$ cat src/rtl/ama_riscv_wb_arbiter.sv
// ama_riscv_wb_arbiter: merges pipeline and long-latency writebacks onto one RF port with a pending-write scoreboard
module ama_riscv_wb_arbiter #(
   parameter int XLEN          = 32,
   parameter int LL_FIFO_DEPTH = 2
) (
   input  logic            clk,
   input  logic            rst,
   input  logic            p_we_rd,
   input  logic            p_we_rdp,
   input  logic [4:0]      p_addr,
   input  logic [XLEN-1:0] p_data,
   input  logic [XLEN-1:0] p_data_p,
   input  logic            ll_valid,
   output logic            ll_ready,
   input  logic            ll_rdp,
   input  logic [4:0]      ll_addr,
   input  logic [XLEN-1:0] ll_data,
   input  logic [XLEN-1:0] ll_data_p,
   input  logic            iss_valid,
   input  logic            iss_rdp,
   input  logic [4:0]      iss_addr,
   output logic            iss_ready,
   input  logic [4:0]      chk_addr_a,
   input  logic [4:0]      chk_addr_b,
   input  logic [4:0]      chk_addr_c,
   output logic            chk_busy_a,
   output logic            chk_busy_b,
   output logic            chk_busy_c,
   output logic            stall_req,
   output logic            rf_we_rd,
   output logic            rf_we_rdp,
   output logic [4:0]      rf_addr_d,
   output logic [XLEN-1:0] rf_data_d,
   output logic [XLEN-1:0] rf_data_dp
);
   localparam int AW = $clog2(LL_FIFO_DEPTH);
   localparam int CW = $clog2(LL_FIFO_DEPTH + 1);

   logic [CW-1:0]   cnt;
   logic [AW-1:0]   wr_ptr, rd_ptr;
   logic            f_rdp  [LL_FIFO_DEPTH];
   logic [4:0]      f_addr [LL_FIFO_DEPTH];
   logic [XLEN-1:0] f_data [LL_FIFO_DEPTH];
   logic [XLEN-1:0] f_data_p [LL_FIFO_DEPTH];
   logic [31:0]     pend, pend_n;
   logic            ll_src_q;
   logic            full, empty, ll_fire, sel_p, sel_f, sel_b, push, pop, src_v;
   logic            src_rdp;
   logic [4:0]      src_addr, iss_addr_p, rf_addr_p;
   logic [XLEN-1:0] src_data, src_data_p;

   assign full       = cnt == CW'(LL_FIFO_DEPTH);
   assign empty      = cnt == '0;
   assign ll_ready   = !rst && !full;
   assign ll_fire    = ll_valid && ll_ready;
   assign sel_p      = p_we_rd;
   assign sel_f      = !p_we_rd && !empty;
   assign sel_b      = !p_we_rd && empty && ll_fire;
   assign push       = ll_fire && !sel_b;
   assign pop        = sel_f;
   assign src_v      = sel_p || sel_f || sel_b;
   assign src_rdp    = sel_p ? p_we_rdp : sel_f ? f_rdp[rd_ptr] : ll_rdp;
   assign src_addr   = sel_p ? p_addr : sel_f ? f_addr[rd_ptr] : ll_addr;
   assign src_data   = sel_p ? p_data : sel_f ? f_data[rd_ptr] : ll_data;
   assign src_data_p = sel_p ? p_data_p : sel_f ? f_data_p[rd_ptr] : ll_data_p;
   assign stall_req  = full || (cnt == CW'(LL_FIFO_DEPTH - 1) && ll_valid && p_we_rd);
   assign iss_addr_p = iss_addr + 5'd1;
   assign rf_addr_p  = rf_addr_d + 5'd1;
   assign iss_ready  = !(pend[iss_addr] || (iss_rdp && pend[iss_addr_p]));
   assign chk_busy_a = pend[chk_addr_a];
   assign chk_busy_b = pend[chk_addr_b];
   assign chk_busy_c = pend[chk_addr_c];

   // Next scoreboard: clear the LL destination now visible in the RF, then apply new issue (set wins); x0 never pending
   always_comb begin
      pend_n = pend;
      if (rf_we_rd && ll_src_q) pend_n = pend_n & ~((32'd1 << rf_addr_d) | (rf_we_rdp ? 32'd1 << rf_addr_p : 32'd0));
      if (iss_valid && iss_ready && iss_addr != 5'd0) pend_n = pend_n | (32'd1 << iss_addr) | (iss_rdp ? 32'd1 << iss_addr_p : 32'd0);
      pend_n = pend_n & ~32'd1;
   end

   // Control state: FIFO occupancy, pointers, scoreboard and registered RF write port
   always_ff @(posedge clk or posedge rst) begin
      if (rst) begin
         cnt        <= '0;
         wr_ptr     <= '0;
         rd_ptr     <= '0;
         pend       <= '0;
         ll_src_q   <= 1'b0;
         rf_we_rd   <= 1'b0;
         rf_we_rdp  <= 1'b0;
         rf_addr_d  <= '0;
         rf_data_d  <= '0;
         rf_data_dp <= '0;
      end else begin
         cnt       <= cnt + CW'(push) - CW'(pop);
         wr_ptr    <= push ? wr_ptr + AW'(1) : wr_ptr;
         rd_ptr    <= pop ? rd_ptr + AW'(1) : rd_ptr;
         pend      <= pend_n;
         ll_src_q  <= src_v && !sel_p;
         rf_we_rd  <= src_v;
         rf_we_rdp <= src_v && src_rdp && src_addr != 5'd0 && src_addr != 5'd31;
         if (src_v) begin
            rf_addr_d  <= src_addr;
            rf_data_d  <= src_data;
            rf_data_dp <= src_data_p;
         end
      end
   end

   // Buffered long-latency results; contents need no reset since occupancy gates their use
   always_ff @(posedge clk) begin
      if (push) begin
         f_rdp[wr_ptr]    <= ll_rdp;
         f_addr[wr_ptr]   <= ll_addr;
         f_data[wr_ptr]   <= ll_data;
         f_data_p[wr_ptr] <= ll_data_p;
      end
   end

`ifndef SYNTHESIS
   // Illegal traffic: pair on x31, or the pipeline overwriting a register still owed by the long-latency unit
   always_ff @(posedge clk) begin
      if (!rst) begin
         assert (!(src_v && src_rdp && src_addr == 5'd31)) else $fatal(1, "paired write with rd=x31");
         assert (!(p_we_rd && pend[p_addr])) else $fatal(1, "pipeline write to pending register");
      end
   end
`endif
endmodule

$ cat config.mk
export PLATFORM = ihp-sg13g2
export DESIGN_NAME = ama_riscv_wb_arbiter
export DESIGN_NICKNAME = d
export VERILOG_FILES = /design/src/rtl/ama_riscv_wb_arbiter.sv
export SDC_FILE = /design/constraint.sdc
export NUM_CORES = 1
export LEC_CHECK = 0
export BUFFER_PORTS_ARGS = -buffer_cell sg13g2_buf_2
export CORE_UTILIZATION = 29
export DETAILED_ROUTE_END_ITERATION = 8
export PLACE_DENSITY = 0.53
export SYNTH_ARGS = -nofsm -noshare
export SYNTH_HDL_FRONTEND = slang
export SYNTH_SLANG_ARGS = --single-unit
$ cat constraint.sdc
create_clock -name clk -period 5.27 [get_ports clk]
set_input_delay 0.527 -clock clk [delete_from_list [all_inputs] [get_ports clk]]
set_output_delay 0.527 -clock clk [all_outputs]
set_load 0.005 [all_outputs]
Yosys cells after proc, flatten, opt, wreduce, memory -nomap -nowiden
Memory sizes are Yosys's and may differ from the RTL's.
Cells that the tools add are included.
Operators by class
  shift operators: 4
  order comparisons: 5
  bitwise gates (word level): 5
  equal/unequal tests: 3
  mux-type cells: 24
  add/sub/neg operators: 6
  reduce and logical (&&, ||, !) cells: 29
Operators with widths (number)
  2-to-1 mux 32 bit: 8
  << shifter 1 x 5 -> 32 bit (first input constant): 4
  OR 32 bit: 3
  bitwise AND 32 bit: 1
  inverter 32 bit: 1
  < comparator 5 x 6 -> 1 bit (second input constant): 5
  binary-select mux 1 bit (select 5 bit): 5
  logical AND 1 bit: 16
  adder 5 x 1 -> 5 bit (second input constant): 2
  2-to-1 mux 5 bit: 2
  nonzero test 5 bit: 2
  2-to-1 mux 1 bit: 9
  logical NOT 1 bit: 6
  inequality test 5 bit (second input constant): 1
  logical OR 1 bit: 4
  adder 1 bit (second input constant): 2
  adder 2 x 1 -> 2 bit: 1
  == test 2 x 1 -> 1 bit (second input constant): 1
  == test 2 bit (second input constant): 1
  logical NOT 2 bit: 1
  subtractor 2 x 1 -> 2 bit: 1
Word-level totals
  memories: 4
  RAM bits: 140
  flip-flop bits (word level): 107
  input port bits: 166
  logic and storage cells: 90
Memories
  f_data: words 2, bits a word 32, rd ports 1, clocked after memory_dff 0, wr ports 1, line 43  | logic [XLEN-1:0] f_data [LL_FIFO_DEPTH];
  f_data_p: words 2, bits a word 32, rd ports 1, clocked after memory_dff 0, wr ports 1, line 44  | logic [XLEN-1:0] f_data_p [LL_FIFO_DEPTH];
  f_addr: words 2, bits a word 5, rd ports 1, clocked after memory_dff 0, wr ports 1, line 42  | logic [4:0] f_addr [LL_FIFO_DEPTH];
  f_rdp: words 2, bits a word 1, rd ports 1, clocked after memory_dff 0, wr ports 1, line 41  | logic f_rdp [LL_FIFO_DEPTH];

Depth between registers and ports, before layout
Gate-level depths: netlist of the first run.
  depth after elaboration: 10
  mapped depth: 10
  mapped depth without buffers: 6

Least setup slack after synthesis of the first run
No wires, ideal clock.
  kind: input -> output
  start: input port rst
  end: output port ll_ready
  arrival time: 2367 ps
  setup slack: 2376 ps
  stages: 2
  path through: inv_1 -> and2_1
Between the ends
  longest elaborated chain between the ends: 2
Ends and longest elaborated chain
  start: declaration: line 7  | input logic rst,
  logical NOT 1 bit (no source line)
  logical AND 1 bit: line 54  | assign ll_ready = !rst && !full;
  end: declaration: line 14  | output logic ll_ready,
Every way passes these cells.

Final worst setup path of the first run
  start: input port iss_addr[1]
  end: output port iss_ready
Between the ends
  longest elaborated chain between the ends: 6
  elaborated cells on any way between the ends: 8
  those cells by class: add/sub: 1; mux: 4; reduce/logical: 3
Ends and longest elaborated chain
  start: declaration: line 21  | input logic [4:0] iss_addr,
  adder 5 x 1 -> 5 bit: line 67  | assign iss_addr_p = iss_addr + 5'd1;
  binary-select mux 1 bit (select 5 bit): line 69  | assign iss_ready = !(pend[iss_addr] || (iss_rdp && pend[iss_addr_p]));
  2-to-1 mux 1 bit (not written as such): line 69
  logical AND 1 bit: line 69
  logical OR 1 bit *: line 69
  logical NOT 1 bit *: line 69
  end: declaration: line 22  | output logic iss_ready,
Mark *: on every way between the ends. The rest lies on a longest branch, timed or not. The select of a mux whose other input is x is not followed.

==> results.txt, run 1 <==
----------------------------------------------------
[STA]
  Maximum operating frequency ... 0.405 GHz
  Pins over their slew limit ... 0
  Final WS setup ... 2.80 ns
  Time the final worst path needs with I/O delays and setup ... 2.47 ns
  Final Hold Fails ... 0
  Setup TNS after final layout ... 0 ns
  Worst-Margin Slew ... 0.423 ns
  Unrepaired setup endpoints after global routing ... false
  Final worst path period share ... 46.9%
  Final Setup Violations ... 0
  Worst slew margin relative to its limit ... 83.1%
  Final clock skew ... 0.00427 ns
  Pins over their fanout limit ... 0

[Pwr]
  Power per unit of standard cell area ... 273 nW/µm²
  Post-layout total power ... 8.01 mW
  Cell leakage power ... 3540 nW
  Worst voltage drop across the vdd grid ... 1.91 mV

[Clock tree]
  Clock insertion delay at the later pin of the skew report ... 0.26 ns
  Total number of H-tree levels ... 3
  Number of resized instances in the post-cts repair step ... 0
  Buffer cell driving the clock tree root ... buf_16
  Max Buffers Root-to-Sink ... 3
  Number of buffers inserted for hold repair after clock tree synthesis ... 0
  CTS sink count ... 247
  Clock transition at the registers of the reported paths ... 0.02 ns
  TritonCTS clock tree ... done
  Post-CTS repair timing setup buffer count ... 0
  Number of CTS-inserted buffers ... 40

[Worst setup path]
  Max stage delay cell, worst path ... buf_1
  CP Launch Type ... input port
  Critical path peak fanout ... 8
  Type of element capturing the critical path ... output pin
  Crit path required time ... 4.74 ns
  Arr. time, crit path ... 1.95 ns
  Crit path largest cell delay ... 0.31 ns
  List of cells traversed by the critical path ... buf_2 -> buf_1 -> mux4_1 -> nand3_1 -> nand4_1 -> o21ai_1 -> a21oi_2 -> nor2_1 -> buf_2
  CP most frequent cell ... buf_2
  Worst setup path category ... in -> out

[Die]
  Number of top-level design ports ... 243
  Number of placement rows ... 76
  Die footprint ... 106000 µm²
  Total number of tap cells ... 0
  Die H ... 325 µm
  Initial Util ... 29.3%
  Core box area ... 83300 µm²
  Die Span X ... 325 µm

[Global routing]
  Total congestion overflow after global routing ... 0
  Pin count of the biggest net entering global routing ... 9
  Antenna violations before repair ... 0
  First-pass GRT wire length ... 88000 µm
  Total global-route track usage ... 7.21%
  Via count of the first global-routing pass ... 11907

[Route]
  Drt first pass iters ... 5
  Detail-routed via count per cell ... 6.18
  Starting DRC count in detailed routing ... 518
  Number of vias after detailed routing ... 11051
  Post-detailed-route wirelength per cell ... 32.8 µm
  Remaining number of nets flagged by the antenna check after routing ... 0
  Total Routed Length ... 58700 µm
  Number of design rule violations left after detail routing ... 0

[Worst hold path]
  Worst hold path class ... reg -> reg

[Logic synthesis]
  Post-Syn Area per Cell ... 18.0 µm²
  Netlist area before placement ... 24400 µm²
  Yosys synthesis warning count ... 1
  Post-synthesis instance total ... 1356
  Post-synthesis sequential area ratio ... 49.5%
  Library cells used by synthesis ... 31
  Number of flip-flops and latches in the synthesized netlist ... 247

[Placement]
  Placed Area ... 27500 µm²
  DPL Wire Length ... 47000 µm
  Pre-CTS worst setup slack ... 2.75 ns
  Final GP Congestion ... 0.564
  Input/output buffers ... 242

[Cells and area]
  Post-route design area ... 29300 µm²
  Fraction of final layout cells with drive strength greater than 1 ... 16.0%
  Layout area overhead ... 20.1%
  Antenna fix cells ... 0
  Final nets ... 1955

[Outcome]
  Result of the run ... finished clean

[Job]
  Total of max-cap violations ... 0

----------------------------------------------------
[logic make-up after synthesis]
| group | Yosys count | synth area share (%) |
|---|---|---|
| simple gates | 338 | 11.7 |
| xor+xnor | 5 | 0.297 |
| compound gates | 332 | 13.3 |
| mux | 203 | 17.9 |
| flops | 247 | 49.5 |
| other cells | 1 | 0.0297 |
| buf+inv | 230 | 7.19 |
[worst paths after layout]
check,startpoint,to,slack (ns),cells past startpoint
max,iss_addr[1],iss_ready,2.80,9
min,f_data[1][24],f_data[1][24],0.28,2
max reg2reg,cnt[1],rf_data_d[7],3.13,10
min reg2reg,f_data[1][24],f_data[1][24],0.28,2
max in group asynchronous,rst,rf_data_d[11],3.48,7
min in group asynchronous,rst,rf_data_dp[15],0.81,3
[synthesized netlist by cell type]
library cell	number	area [µm²]
buf_4	5	72.6
tiehi	1	7.26
or2_1	2	18.1
nand4_1	32	348
xor2_1	1	14.5
nor4_1	4	43.5
a21oi_1	105	953
nand2b_1	44	399
nor2b_2	1	12.7
buf_1	93	675
mux2_1	168	3050
dfrbpq_1	247	12100
nor2b_1	19	172
nand3b_1	2	25.4
inv_1	84	457
buf_2	43	390
xnor2_1	4	58.1
o21ai_1	179	1620
nor3_2	1	16.3
mux4_1	35	1330
a22oi_1	8	86.8
and2_1	8	72.6
nand2_1	89	646
nand3_1	23	209
buf_16	2	90.7
a21oi_2	1	14.5
buf_8	3	70.8
nor2_1	80	581
a221oi_1	39	566
and4_1	4	58.1
nor3_1	29	263
[stage by stage]
stage,hold slack [ns],instances,util [%]
finish,0.279,1789,35.2
global route,0.291,1789,35.2
detailed placement,0.274,1747,33.0
CTS,0.280,1789,35.2
floorplan,0.260,1495,-
global placement,0.268,1747,33.0
[power breakdown]
part	internal, mW	total [mW]	switching (mW)
combinational	1.07	2.11	1.03
sequential	3.74	4.18	0.440
clock	1.13	1.72	0.588
total	5.95	8.01	2.06
[state kept, by name (all words and copies together) (netlist names)]
register / count
rd_ptr: 1
f_addr: 10
ll_src_q: 1
pend: 31
rf_we_rd: 1
rf_data_d: 32
f_data: 64
f_data_p: 64
rf_data_dp: 32
rf_we_rdp: 1
cnt: 2
rf_addr_d: 5
wr_ptr: 1
f_rdp: 2
[cell usage in the layout (no fill, tap or decap), types with 35 or more instances in the layout]
| cell | synthesis | final |
|---|---|---|
| tiehi | 1 | 140 |
| a21oi_1 | 105 | 105 |
| buf_1 | 93 | 156 |
| buf_16 | 2 | 41 |
| nand2b_1 | 44 | 44 |
| mux4_1 | 35 | 35 |
| dfrbpq_1 | 247 | 247 |
| o21ai_1 | 179 | 179 |
| nand2_1 | 89 | 89 |
| mux2_1 | 168 | 168 |
| inv_1 | 84 | 85 |
| buf_2 | 43 | 242 |
| a221oi_1 | 39 | 39 |
| nor2_1 | 80 | 80 |
[area by class of cell]
cell class / instances / area, µm²
Clock inverter: 1 / 5.44
Sequential cell: 247 / 12100
Timing Repair Buffer: 398 / 3330
Inverter: 84 / 457
Tie cell: 140 / 1020
Clock buffer: 41 / 1860
Fill cell: 5334 / 54000
Multi-Input combinational cell: 878 / 10600
[metal layers]
layer / part of all wire, % / vias up / track usage [%] / routed length (µm)
Metal1: - / 5711 / - / -
Metal5: 0.036 / - / 0 / 21
Metal4: 2.4 / 2 / 0.132 / 1390
Metal3: 48 / 189 / 12.2 / 27900
Metal2: 50 / 5149 / 16.9 / 29400
[worst max-delay path: cells and delay by family]
kind / cells / cell delay, ns
compound gates: 2 / 0.24
simple gates: 3 / 0.32
mux: 1 / 0.31
buf+inv: 3 / 0.55
No activity file was read; power rests on OpenSTA's default activity.
==> run 2: changes to the inputs <==
==> constraint.sdc (replaced) <==
create_clock -name clk -period 2.5 [get_ports clk]
set_input_delay 0.25 -clock clk [delete_from_list [all_inputs] [get_ports clk]]
set_output_delay 0.25 -clock clk [all_outputs]
set_load 0.005 [all_outputs]
==> results.txt, run 2 (synthesized netlist as in run 1, its figures left out) <==
----------------------------------------------------
[Clock tree]
  Clock insertion delay at the later pin of the skew report ... 0.26 ns (about the same)
  Number of resized instances in the post-cts repair step ... 0 (unchanged)
  Number of buffers inserted for hold repair after clock tree synthesis ... 0 (unchanged)
  Post-CTS repair timing setup buffer count ... 0 (unchanged)
  CTS sink count ... 247 (unchanged)
  Max Buffers Root-to-Sink ... 3 (unchanged)
  Clock transition at the registers of the reported paths ... 0.02 ns (about the same)
  TritonCTS clock tree ... done
  Buffer cell driving the clock tree root ... buf_16
  Number of CTS-inserted buffers ... 40 (unchanged)
  Total number of H-tree levels ... 3 (unchanged)

[Worst setup path]
  Critical path peak fanout ... 8 (unchanged)
  Type of element capturing the critical path ... output pin
  List of cells traversed by the critical path ... buf_2 -> buf_1 -> mux2_1 -> a221oi_1 -> nor4_1 -> nor3_2 -> nand2_1 -> nor2_1 -> buf_2
  Max stage delay cell, worst path ... buf_1
  Path length in cells of the critical path ... 9 (unchanged)
  Gate family responsible for the most delay along the worst path ... simple AND/OR/NAND/NOR gates
  Worst reg2reg path startpoint ... cnt[0]
  CP most frequent cell ... buf_2
  Worst setup path startpoint ... iss_addr[1]
  Depth of the most critical reg-to-reg path ... 8 (-2)
  Worst setup path category ... in -> out
  Worst path buffer plus inverter count ... 3 (unchanged)
  Crit path required time ... 2.25 ns (-2.49 ns)
  Arr. time, crit path ... 1.76 ns (-0.19 ns)
  Destination of the worst register-to-register timing path ... rf_we_rdp
  Crit path largest cell delay ... 0.27 ns (-0.04 ns)
  Critical Path End ... iss_ready
  R2R setup slack ... 0.79 ns (-2.34 ns)
  CP Launch Type ... input port

[Global routing]
  Antenna violations before repair ... 0 (unchanged)
  Total global-route track usage ... 7.26% (+0.054 points)
  First-pass GRT wire length ... 88800 µm (+0.93%)
  Via count of the first global-routing pass ... 12026 (+1.0%)
  Pin count of the biggest net entering global routing ... 9 (unchanged)
  Total congestion overflow after global routing ... 0 (unchanged)

[Die]
  Core box area ... 83300 µm² (unchanged)
  Total number of tap cells ... 0 (unchanged)
  Die footprint ... 106000 µm² (unchanged)
  Die Span X ... 325 µm (unchanged)
  Number of placement rows ... 76 (unchanged)
  Initial Util ... 29.3% (unchanged)
  Die H ... 325 µm (unchanged)
  Number of top-level design ports ... 243 (unchanged)

[Route]
  Remaining number of nets flagged by the antenna check after routing ... 0 (unchanged)
  Starting DRC count in detailed routing ... 531 (+2.5%)
  Drt first pass iters ... 5 (unchanged)
  Number of vias after detailed routing ... 11057 (+0.054%)
  DR top layer ... Metal5
  Detail-routed via count per cell ... 6.16 (-0.34%)
  Metal3 routed WL ... 28200 µm (+1.2%)
  Number of design rule violations left after detail routing ... 0 (unchanged)
  Post-detailed-route wirelength per cell ... 33.1 µm (+0.77%)
  Routed Metal2 length ... 30100 µm (+2.3%)
  Total Routed Length ... 59400 µm (+1.2%)
  Wire length on Metal4 ... 1080 µm (-22%)

[Cells and area]
  Leading cell types in the layout, fill and taps excluded ... 249 x buf_2, 247 x dfrbpq_1, 179 x o21ai_1
  Antenna fix cells ... 0 (unchanged)
  Most common cell after layout, fill and taps aside ... buf_2
  Fill cell total of the finished layout ... 5362 (+0.52%)
  Fraction of final layout cells with drive strength greater than 1 ... 16.3% (+0.33 points)
  Final nets ... 1962 (+0.36%)
  Layout area overhead ... 20.3%
  Top flop regs ... f_data: 64 flops, f_data_p: 64 flops
  Area used by multi-input combinational logic ... 10600 µm² (unchanged)
  Register Area ... 12100 µm² (unchanged)

[Pwr]
  Post-layout total power ... 16.9 mW (+110%)
  Power per unit of standard cell area ... 575 nW/µm² (+110%)
  Worst voltage drop across the vdd grid ... 9.59 mV (+400%)
  Cell leakage power ... 3530 nW (-0.40%)

[Placement]
  DPL Wire Length ... 46900 µm (-0.36%)
  Final GP Congestion ... 0.565 (+0.14%)
  Input/output buffers ... 242 (unchanged)

[Outcome]
  Result of the run ... finished clean

[STA]
  Final Setup Violations ... 0 (unchanged)
  Setup TNS after final layout ... 0 ns (unchanged)
  Maximum operating frequency ... 0.498 GHz
  Worst-Margin Slew ... 0.410 ns (-0.0135 ns)
  Unrepaired setup endpoints after global routing ... false
  Final Hold Fails ... 0 (unchanged)
  Worst slew margin relative to its limit ... 83.7% (+0.54 points)
  Final worst path period share ... 80.3%
  Final clock skew ... 0.00615 ns (+0.00188 ns)
  Pins over their slew limit ... 0 (unchanged)
  Pins over their fanout limit ... 0 (unchanged)
  Time the final worst path needs with I/O delays and setup ... 2.01 ns

[Worst hold path]
  Worst hold path class ... in -> reg

[Job]
  Total of max-cap violations ... 0 (unchanged)

----------------------------------------------------
run 2: where the power goes:
part           switching [mW]  total [mW]  internal (mW)
Sequential              0.959        8.85           7.89
Combinational            2.17        4.43           2.26
Clock                    1.23        3.62           2.39
run 2: per-layer routing:
metal,up-vias,track usage [%]
Metal5,-,0
Metal4,2,0.136
Metal3,168,12.4
Metal2,5152,16.9
Metal1,5735,-
run 2: worst min path at each step:
stage / endpoint / cells past startpoint / start / slack, ns
detailed placement: f_data_p[1][23] / 2 / f_data_p[1][23] / 0.27
global route: rf_data_d[27] / 3 / p_data[27] / 0.13
global placement: f_data_p[1][3] / 2 / f_data_p[1][3] / 0.27
floorplan: f_data[1][0] / 2 / f_data[1][0] / 0.26
finish: rf_data_d[24] / 3 / p_data[24] / 0.18
CTS: rf_data_dp[17] / 3 / p_data_p[17] / 0.13
run 2: metrics by stage:
stage	instances	hold slack, ns	worst slack (ns)	instance area (µm²)	util (%)
after floorplan	1495	0.260	0.160	25400	-
after global placement	1754	0.270	0.453	27500	33.1
after global routing	1796	0.129	0.357	29400	35.3
after detailed placement	1754	0.274	0.422	27500	33.1
final	1796	0.179	0.493	29400	35.3
after CTS	1796	0.125	0.480	29400	35.3
run 2: area by class of cell:
cell class                      instances  area share (%)
Clock inverter                          1          0.0185
Clock buffer                           41            6.33
Inverter                               84            1.56
Sequential cell                       247            41.2
Timing Repair Buffer                  405            11.5
Multi-Input combinational cell        878            35.9
Tie cell                              140            3.46
run 2: worst min-delay path, stage by stage:
cell and delay (ns):
buf_2 0.06, a21oi_1 0.07, a21oi_1 0.03
==> run 3: changes to the inputs <==
==> constraint.sdc (replaced) <==
create_clock -name clk -period 1.91 [get_ports clk]
set_input_delay 0.191 -clock clk [delete_from_list [all_inputs] [get_ports clk]]
set_output_delay 0.191 -clock clk [all_outputs]
set_load 0.005 [all_outputs]
==> results.txt, run 3 (synthesized netlist as in run 1, its figures left out) <==
----------------------------------------------------
[Cells and area]
  Post-route design area ... 29700 µm² (+0.92%)
  Most common cell after layout, fill and taps aside ... buf_2
  Final nets ... 1982 (+1.0%)
  Leading cell types in the layout, fill and taps excluded ... 273 x buf_2, 247 x dfrbpq_1, 179 x o21ai_1
  Utilization after layout ... 35.6% (+0.32 points)
  Fill cell total of the finished layout ... 5353 (-0.17%)
  Top flop regs ... f_data: 64 flops, f_data_p: 64 flops
  Fraction of final layout cells with drive strength greater than 1 ... 17.8% (+1.5 points)
  Antenna fix cells ... 0 (unchanged)
  Layout area overhead ... 21.4%

[Pwr]
  Clock power share ... 21.4% (about the same)
  Combinational group share of total power ... 26.9% (+0.7 points)
  Pint ... 16.5 mW (+32%)
  Switching portion of total power ... 25.8% (+0.070 points)
  Cell leakage power ... 3510 nW (-0.33%)
  Share of power burned in registers ... 51.7% (-0.7 points)
  Post-layout total power ... 22.3 mW (+32%)
  Worst voltage drop across the vdd grid ... 11.1 mV (+16%)
  Power per unit of standard cell area ... 751 nW/µm² (+31%)
  Net switching power ... 5.75 mW (+32%)

[Die]
  Core box area ... 83300 µm² (unchanged)
  Total number of tap cells ... 0 (unchanged)
  Number of top-level design ports ... 243 (unchanged)
  Number of placement rows ... 76 (unchanged)
  Die H ... 325 µm (unchanged)
  Die Span X ... 325 µm (unchanged)
  Die footprint ... 106000 µm² (unchanged)
  Initial Util ... 29.3% (unchanged)

[Worst setup path]
  Crit path largest cell delay ... 0.24 ns (-0.03 ns)
  Type of element capturing the critical path ... output pin
  List of cells traversed by the critical path ... mux2_1 -> a221oi_1 -> nor4_1 -> nor3_2 -> nand2_1 -> nor2_1 -> buf_2
  CP Launch Type ... flop
  Destination of the worst register-to-register timing path ... rf_data_d[17]
  Arr. time, crit path ... 1.50 ns (-0.26 ns)
  Critical path peak fanout ... 6 (-2)
  Max stage delay cell, worst path ... nor3_2
  Worst setup path category ... reg -> out
  Crit path required time ... 1.72 ns (-0.53 ns)
  Worst reg2reg path startpoint ... cnt[1]
  R2R setup slack ... 0.29 ns (-0.50 ns)
  Depth of the most critical reg-to-reg path ... 8 (unchanged)

[Route]
  Metal3 routed WL ... 28700 µm (+1.6%)
  Starting DRC count in detailed routing ... 687 (+29%)
  Number of design rule violations left after detail routing ... 0 (unchanged)
  Wire length on Metal4 ... 920 µm (-15%)
  Total Routed Length ... 59800 µm (+0.73%)
  Routed Metal2 length ... 30200 µm (+0.42%)
  Post-detailed-route wirelength per cell ... 32.9 µm (-0.38%)
  Detail-routed via count per cell ... 6.11 (-0.78%)
  Drt first pass iters ... 4 (-1)
  Remaining number of nets flagged by the antenna check after routing ... 0 (unchanged)
  Number of vias after detailed routing ... 11093 (+0.33%)

[Placement]
  Input/output buffers ... 242 (unchanged)
  Final GP Congestion ... 0.562 (-0.57%)
  Placed Area ... 27800 µm² (+0.96%)
  DPL Wire Length ... 47600 µm (+1.6%)

[Outcome]
  Result of the run ... finished clean

[Clock tree]
  Clock insertion delay at the later pin of the skew report ... 0.27 ns (about the same)
  Number of CTS-inserted buffers ... 40 (unchanged)
  Clock transition at the registers of the reported paths ... 0.02 ns (about the same)
  Post-CTS repair timing setup buffer count ... 0 (unchanged)
  Max Buffers Root-to-Sink ... 3 (unchanged)
  Buffer cell driving the clock tree root ... buf_16
  CTS sink count ... 247 (unchanged)
  Total number of H-tree levels ... 3 (unchanged)
  TritonCTS clock tree ... done

[Global routing]
  Pin count of the biggest net entering global routing ... 9 (unchanged)
  Antenna violations before repair ... 0 (unchanged)
  Via count of the first global-routing pass ... 12017 (-0.075%)
  First-pass GRT wire length ... 89700 µm (+1.0%)
  Total congestion overflow after global routing ... 0 (unchanged)
  Total global-route track usage ... 7.33% (+0.064 points)

[STA]
  Final worst path period share ... 88.6%
  Final Hold Fails ... 0 (unchanged)
  Worst-Margin Slew ... 0.455 ns (+0.0451 ns)
  Setup TNS after final layout ... 0 ns (unchanged)
  Final Setup Violations ... 0 (unchanged)
  Time the final worst path needs with I/O delays and setup ... 1.69 ns
  Final clock skew ... 0.00948 ns (+0.00334 ns)
  Pins over their fanout limit ... 0 (unchanged)
  Worst slew margin relative to its limit ... 81.9% (-1.8 points)
  Maximum operating frequency ... 0.591 GHz
  Unrepaired setup endpoints after global routing ... false
  Pins over their slew limit ... 0 (unchanged)

[Worst hold path]
  Worst hold endpoint ... rf_data_dp[22]
  Source of the worst hold timing path ... p_data_p[22]
  Cell depth of the worst min-delay path ... 3 (unchanged)
  Worst hold path class ... in -> reg

[Job]
  Total of max-cap violations ... 0 (unchanged)

----------------------------------------------------
run 3: worst max-delay path: cells and delay by family (launching register included):
family | cells | cell delay, ns
simple gates | 4 | 0.57
mux | 1 | 0.16
compound gates | 1 | 0.17
buf+inv | 1 | 0.12
flops | 1 | 0.23
run 3: timing repair:
action	CTS	global route
endpoints found under the setup margin	0	23
hold buffers	0	0
resized for setup	0	1
run 3: metal layers:
layer	part of all wire [%]	track usage, %
Metal3	48	12.6
Metal4	1.5	0.0241
Metal2	50	17.1
Metal5	0.040	0
run 3: layout make-up:
type | instances | area [µm²] | area share (%)
Multi-Input combinational cell | 878 | 10600 | 35.6
Inverter | 84 | 459 | 1.55
Sequential cell | 247 | 12100 | 40.8
Timing Repair Buffer | 425 | 3650 | 12.3
Tie cell | 140 | 1020 | 3.43
Clock buffer | 41 | 1860 | 6.27
Clock inverter | 1 | 5.44 | 0.0183
run 3: stage by stage:
stage | worst slack, ns | hold WS [ns] | instances
finish | 0.218 | 0.116 | 1816
global route | 0.0278 | 0.0792 | 1816
CTS | 0.0717 | 0.0678 | 1816
detailed placement | 0.0715 | 0.274 | 1774
global placement | 0.108 | 0.269 | 1774
floorplan | 0.516 | 0.260 | 1495
run 3: how the worst max path moves through the flow:
stage                     cells after the start              to     from
after global routing                          7       iss_ready  pend[1]
final                                         7       iss_ready  pend[1]
after global placement                        6  rf_data_dp[27]   cnt[1]
after CTS                                     7   rf_data_d[15]   cnt[1]
after floorplan                               2        ll_ready      rst
after detailed placement                      6  rf_data_dp[28]   cnt[1]
run 3: power by group through the flow:
stage	clock, mW	sequential, mW	combinational [mW]
2_1_floorplan	0	10.9	4.38
3_3_place_gp	0	11.5	5.97
3_5_place_dp	0	11.6	6.02
4_1_cts	4.87	11.5	6.04
5_1_grt	5.06	11.7	6.67
6_report	4.78	11.5	5.99
